--- src/rtl/payment_change_unit.sv ---
// Vending-machine payment datapath: accumulates cash or credit against the selected price,
// runs the vend/cancel handshakes, splits change into coin counts and provides a latch clock gate.
module payment_change_unit #(
    parameter int NUM_ITEMS = 8,
    parameter int PRICE_W   = 8
) (
    input  logic                         clk2,
    input  logic                         rst,
    input  logic                         clk_en,
    output logic                         gclk,
    input  logic [1:0]                   state,
    input  logic                         cancelled,
    input  logic                         payment_method,
    input  logic [NUM_ITEMS*PRICE_W-1:0] cost,
    input  logic [3:0]                   cur_index,
    input  logic [8:0]                   cred_balance,
    input  logic                         dollar,
    input  logic                         quarter,
    input  logic                         dime,
    input  logic                         nickel,
    input  logic                         reduce_inventory_done,
    input  logic                         change_state_done,
    output logic                         reduce_inventory,
    output logic [8:0]                   change,
    output logic                         cancelled_done,
    output logic                         change_state,
    output logic [4:0]                   quarter_o,
    output logic [4:0]                   dime_o,
    output logic [4:0]                   nickel_o
);

    typedef enum logic [1:0] {
        ST_SELECT = 2'b00,
        ST_PAY    = 2'b01,
        ST_VEND   = 2'b10,
        ST_CANCEL = 2'b11
    } machine_state_t;

    typedef enum logic [1:0] {
        V_IDLE,
        V_REQ,
        V_HOLD
    } vend_state_t;

    localparam logic [8:0] BAL_MAX = 9'd511;

    logic [3:0]         idx;
    logic [PRICE_W-1:0] price_slot;
    logic [8:0]         price;
    logic [8:0]         balance;
    logic [8:0]         coin_val;
    logic [8:0]         pay_in;
    logic [9:0]         raw_sum;
    logic [8:0]         bal_sum;
    logic [8:0]         rem25;
    logic               cash;
    logic               in_pay;
    logic               in_vend;
    logic               cancel_req;
    logic               cancel_prev;
    logic               cancel_edge;
    logic               vend_load;
    logic               pay_ok;
    logic               en_latch;
    vend_state_t        vstate;
    vend_state_t        vnext;

    // Only the low index bits select a slot; the mask keeps the upper bit harmless.
    assign idx        = cur_index & 4'(NUM_ITEMS - 1);
    assign price_slot = PRICE_W'(cost >> (idx * PRICE_W));
    assign price      = 9'(price_slot);

    always_comb begin
        coin_val = '0;
        if (dollar)  coin_val = coin_val + 9'd100;
        if (quarter) coin_val = coin_val + 9'd25;
        if (dime)    coin_val = coin_val + 9'd10;
        if (nickel)  coin_val = coin_val + 9'd5;
    end

    assign cash    = !payment_method;
    assign pay_in  = cash ? coin_val : '0;
    assign raw_sum = {1'b0, balance} + {1'b0, pay_in};
    assign bal_sum = raw_sum[9] ? BAL_MAX : raw_sum[8:0];

    assign in_pay      = (state == ST_PAY);
    assign in_vend     = (state == ST_VEND);
    assign cancel_req  = (cancelled || state == ST_CANCEL) && !in_vend;
    assign cancel_edge = cancel_req && !cancel_prev;
    assign vend_load   = (vstate == V_REQ) && reduce_inventory_done;
    assign pay_ok      = cash ? (balance >= price) : (cred_balance >= price);

    always_ff @(posedge clk2) begin
        if (rst) begin
            balance        <= '0;
            change         <= '0;
            change_state   <= 1'b0;
            cancelled_done <= 1'b0;
            cancel_prev    <= 1'b0;
        end else begin
            cancel_prev    <= cancel_req;
            cancelled_done <= cancel_edge;
            if (cancel_req) begin
                // Refund loads once per cancel; a held cancel only keeps the balance cleared.
                balance      <= '0;
                change_state <= 1'b0;
                if (cancel_edge) change <= bal_sum;
            end else if (vend_load) begin
                balance      <= '0;
                change       <= (cash && balance >= price) ? (balance - price) : '0;
                change_state <= 1'b0;
            end else begin
                if (in_pay && cash && coin_val != '0) begin
                    balance <= bal_sum;
                    // An empty balance means this is the transaction's first coin.
                    if (balance == '0) change <= '0;
                end
                if (!in_pay)
                    change_state <= 1'b0;
                else if (change_state && change_state_done)
                    change_state <= 1'b0;
                else if (pay_ok)
                    change_state <= 1'b1;
            end
        end
    end

    always_ff @(posedge clk2) begin
        if (rst) vstate <= V_IDLE;
        else     vstate <= vnext;
    end

    always_comb begin
        vnext            = vstate;
        reduce_inventory = 1'b0;
        unique case (vstate)
            V_IDLE: if (in_vend) vnext = V_REQ;
            V_REQ: begin
                reduce_inventory = 1'b1;
                if (reduce_inventory_done) vnext = V_HOLD;
            end
            // Wait for the machine to leave VEND so one vend never decrements twice.
            V_HOLD:  if (!in_vend) vnext = V_IDLE;
            default: vnext = V_IDLE;
        endcase
    end

    assign rem25     = change % 9'd25;
    assign quarter_o = rst ? '0 : 5'(change / 9'd25);
    assign dime_o    = rst ? '0 : 5'(rem25 / 9'd10);
    assign nickel_o  = rst ? '0 : 5'((rem25 % 9'd10) / 9'd5);

    // Enable is only transparent while clk2 is low, so gclk high phases are never cut short.
    always_latch begin
        if (!clk2) en_latch = clk_en;
    end

    assign gclk = clk2 & en_latch;

endmodule

--- config.mk ---
export PLATFORM = ihp-sg13g2
export DESIGN_NAME = payment_change_unit
export DESIGN_NICKNAME = d
export VERILOG_FILES = /design/src/rtl/payment_change_unit.sv
export SDC_FILE = /design/constraint.sdc
export NUM_CORES = 1
export LEC_CHECK = 0
export ABC_CLOCK_PERIOD_IN_PS = 5900
export BUFFER_PORTS_ARGS = -buffer_cell sg13g2_buf_2
export CAP_MARGIN = 40
export CORE_MARGIN = 20
export CORE_UTILIZATION = 61
export DETAILED_ROUTE_END_ITERATION = 7
export PLACE_DENSITY = 0.88
export RECOVER_POWER = 25
export SYNTH_ARGS = -nofsm -noshare
export SYNTH_HDL_FRONTEND = slang
export SYNTH_SLANG_ARGS = --single-unit
--- constraint.sdc ---
create_clock -name clk2 -period 5.9 [get_ports clk2]
set_input_delay 0.885 -clock clk2 [delete_from_list [all_inputs] [get_ports clk2]]
set_output_delay 0.885 -clock clk2 [all_outputs]
set_load 0.02 [all_outputs]
==> flow_summary_export.csv <==
group,metric,value,unit
sta,tightest_slew,502,ps
logic_synthesis,ys_ff_latch,24,
critical_path,crit_end,"nickel_o[0]",
sta,rsz0062_at_grt,"false",
critical_path,crit_start,"change[7]$_SDFFE_PP0P_",
pwr,pwr_density_cell,76.0,nW/µm²
detailed_routing,drtIter0Drc,397,
logic_synthesis,synth-main-ff-cell,"dfrbpq_1",
pwr,p_leak,216,nW
critical_path,crit_type,"flip-flop to output port",
cells_and_area,utilization,0.732,
critical_path,path_common_cell,"a221oi_1",
pwr,switchingPower,0.199,mW
detailed_routing,first_pass_iters,4,
cells_and_area,num_antenna_cells,0,
floorplanning,initial_core_util,0.631,
floorplanning,io_pins,118,
critical_path,path_depth,17,
pwr,power_frac_comb,0.450,
placement,gp_congestion,0.599,
detailed_routing,top_layer,"Metal4",
critical_path,start_kind,"flip-flop",
cells_and_area,finalNonFillerCells,677,
placement,io_buffers,109,
sta,skew,8.31,ps
grt,grt_pass1_vias,4096,
sta,postLayoutSetupSlackWorst,1430,ps
critical_path,cpPeakStageDelay,410,ps
detailed_routing,post_drt_wl_per_cell,24.8,µm
critical_path,crit_arrival,3590,ps
sta,tns,0,ps
critical_path,cp-end-kind,"output port",
detailed_routing,vias,4451,
cts,ctsHoldBuffers,0,
sta,finalCritPeriodShare,0.758,
pwr,intPower,0.395,mW
pwr,vdd_drop_max,1.25,mV
sta,fmax,224,MHz
detailed_routing,finalWirelength,16800,µm
cts,path_clk_slew,50,ps
detailed_routing,route.metal4.wl,1310,µm
cts,cts_setup_buffers,0,
cts,cts_tree,"built",
grt,grt_first_pass_wirelength,26100,µm
sta,max_slew_margin,0.800,
critical_path,r2r_cells,13,
pwr,switching_share,0.334,
cells_and_area,drive_gt1_frac,0.167,
sta,final.min_clock_period,4470,ps
grt,antenna_found_initial,0,
grt,grt_use_total,0.106,
logic_synthesis,synthCells,552,
logic_synthesis,synth_warnings,1,
cells_and_area,nNetsFinal,768,
pwr,seqPwrFrac,0.387,
floorplanning,fp-row-count,27,
detailed_routing,via_per_inst,6.57,
critical_path,r2r_end,"balance[5]$_SDFFE_PP0P_",
critical_path,r2r_slack,3110,ps
floorplanning,taps,0,
sta,finalMaxSlewViolations,0,
critical_path,critPathMaxFanout,8,
critical_path,crit_family,"compound AO/OA/AOI/OAI gates",
floorplanning,die_area,21100,µm²
critical_path,cp_slowest_cell,"a221oi_1",
sta,drv_fanout,0,
grt,grt_start_max_net_pins,9,
grt,grt_overflow,0,
cts,cts_resized,0,
cts,clk_latency,280,ps
logic_synthesis,synth.distinct_cells,37,
detailed_routing,dr_wl_metal3,5700,µm
detailed_routing,post-route-drc-count,0,
worst_hold_path,hp-class,"flip-flop to flip-flop",
detailed_routing,ant_nets,0,
critical_path,critPathRequiredTime,5020,ps
placement,dpl.cell_count,668,
pwr,pwr-share-clk,0.163,
critical_path,crit_buf_inv,4,
sta,setup_viol,0,
floorplanning,die_y,145,µm
detailed_routing,metal2_length,9760,µm
logic_synthesis,synth_area,6740,µm²
cells_and_area,area_growth,16.0,%
sta,hold_viol,0,
floorplanning,design.core.area,10700,µm²
critical_path,path_cells,"buf_1 -> buf_1 -> buf_1 -> and2_1 -> a221oi_1 -> a21o_1 -> a221oi_1 -> nor2_2 -> xnor2_1 -> a221oi_1 -> nor2_1 -> a221oi_1 -> nand3_1 -> and4_1 -> or3_1 -> a221oi_1 -> buf_2",
run,max_cap_violations,0,
logic_synthesis,syn-mean-instance-area,12.2,µm²
placement,dp_worst_setup_slack,1690,ps
status,outcome,"complete, no violations",
placement,dpl.hpwl,14000,µm
critical_path,rr_startpoint,"balance[1]$_SDFFE_PP0P_",
floorplanning,die_x,145,µm
-- metal layers --
layer | GRT usage | up-vias
Metal1 | - | 2230
Metal2 | 0.316 | 1994
Metal3 | 0.125 | 227
Metal4 | 0.00809 | 0
Metal5 | 0 | -
-- power by group through the flow --
stage / clock [mW] / combinational, mW / sequential (mW)
floorplan: 0.00373 / 0.202 / 0.232
global placement: 0.00580 / 0.254 / 0.233
detailed placement: 0.00580 / 0.263 / 0.233
CTS: 0.0989 / 0.265 / 0.230
global route: 0.106 / 0.293 / 0.230
finish: 0.0970 / 0.267 / 0.230
-- per-stage QoR --
stage / hold WS (ps) / cell area (µm²) / power, mW
6_report: 287 / 7820 / 0.594
5_1_grt: 299 / 7820 / 0.629
4_1_cts: 284 / 7830 / 0.593
3_5_place_dp: 281 / 7710 / 0.502
3_3_place_gp: 265 / 7710 / 0.492
2_1_floorplan: 249 / 6950 / 0.438
-- cells by family after synthesis --
family	count (synthesis)	share of synthesized area
and+or+nand+nor	224	0.300
AOI/OAI and AO/OA	161	0.253
buffers and inverters	86	0.0959
xor gates and xnor gates	33	0.0711
DFF	23	0.167
muxes	22	0.107
other	2	0.00215
latches	1	0.00431
-- sequential cells by signal (all words and copies together) (netlist names) --
name            count
balance             9
cancel_prev         1
cancelled_done      1
change              9
change_state        1
en_latch            1
vstate              2
-- Yosys cell counts, drive strengths merged (7+ instances only) --
cell    count  area share
a22oi      11       0.018
nand4       7       0.011
or3         7       0.013
nand3      18       0.024
mux4       16       0.090
o21ai      57       0.077
a221oi     31       0.067
buf        58       0.073
nand2b     19       0.026
inv        28       0.023
a21o       15       0.028
nor4        9       0.016
or2        13       0.018
a21oi      47       0.063
nand2      35       0.038
nor3       28       0.038
nor2b      17       0.023
dfrbpq     23        0.17
and2       14       0.019
nor2       43       0.047
xnor2      29       0.062
-- area by class of cell --
class | instances | area, µm²
inverter | 28 | 154
fill | 551 | 2860
tie | 31 | 225
clock buffer | 10 | 132
timing repair buffer | 144 | 1230
sequential | 24 | 1160
multi-input combinational | 440 | 4920
-- worst min path at each step --
stage                            from                        end  slack, ps  cells after the start
2_1_floorplan  vstate[1]$_SDFFE_PP0P_     vstate[0]$_SDFFE_PP0P_        250                      1
3_3_place_gp   vstate[1]$_SDFFE_PP0P_     vstate[0]$_SDFFE_PP0P_        260                      1
3_5_place_dp   cancel_prev$_SDFF_PP0_  cancelled_done$_SDFF_PP0_        280                      1
4_1_cts        cancel_prev$_SDFF_PP0_  cancelled_done$_SDFF_PP0_        280                      1
5_1_grt        cancel_prev$_SDFF_PP0_  cancelled_done$_SDFF_PP0_        300                      1
6_report       cancel_prev$_SDFF_PP0_  cancelled_done$_SDFF_PP0_        290                      1
-- cells in the final DEF, fill, tap and decap left out, drive strengths merged --
cell,n
nand2,35
o21ai,57
xor2,4
or4,2
dllrq,1
tielo,7
a22oi,11
nand3b,4
tiehi,24
mux4,16
nand4,7
nor4,9
nor2,43
and3,6
nand3,18
dfrbpq,23
or2,13
a21o,15
and2,14
inv,28
a21oi,47
nand2b,19
xnor2,29
nor3,28
mux2,6
nor2b,17
buf,154
and4,2
or3,7
a221oi,31
(Power assumes the default switching activity.)
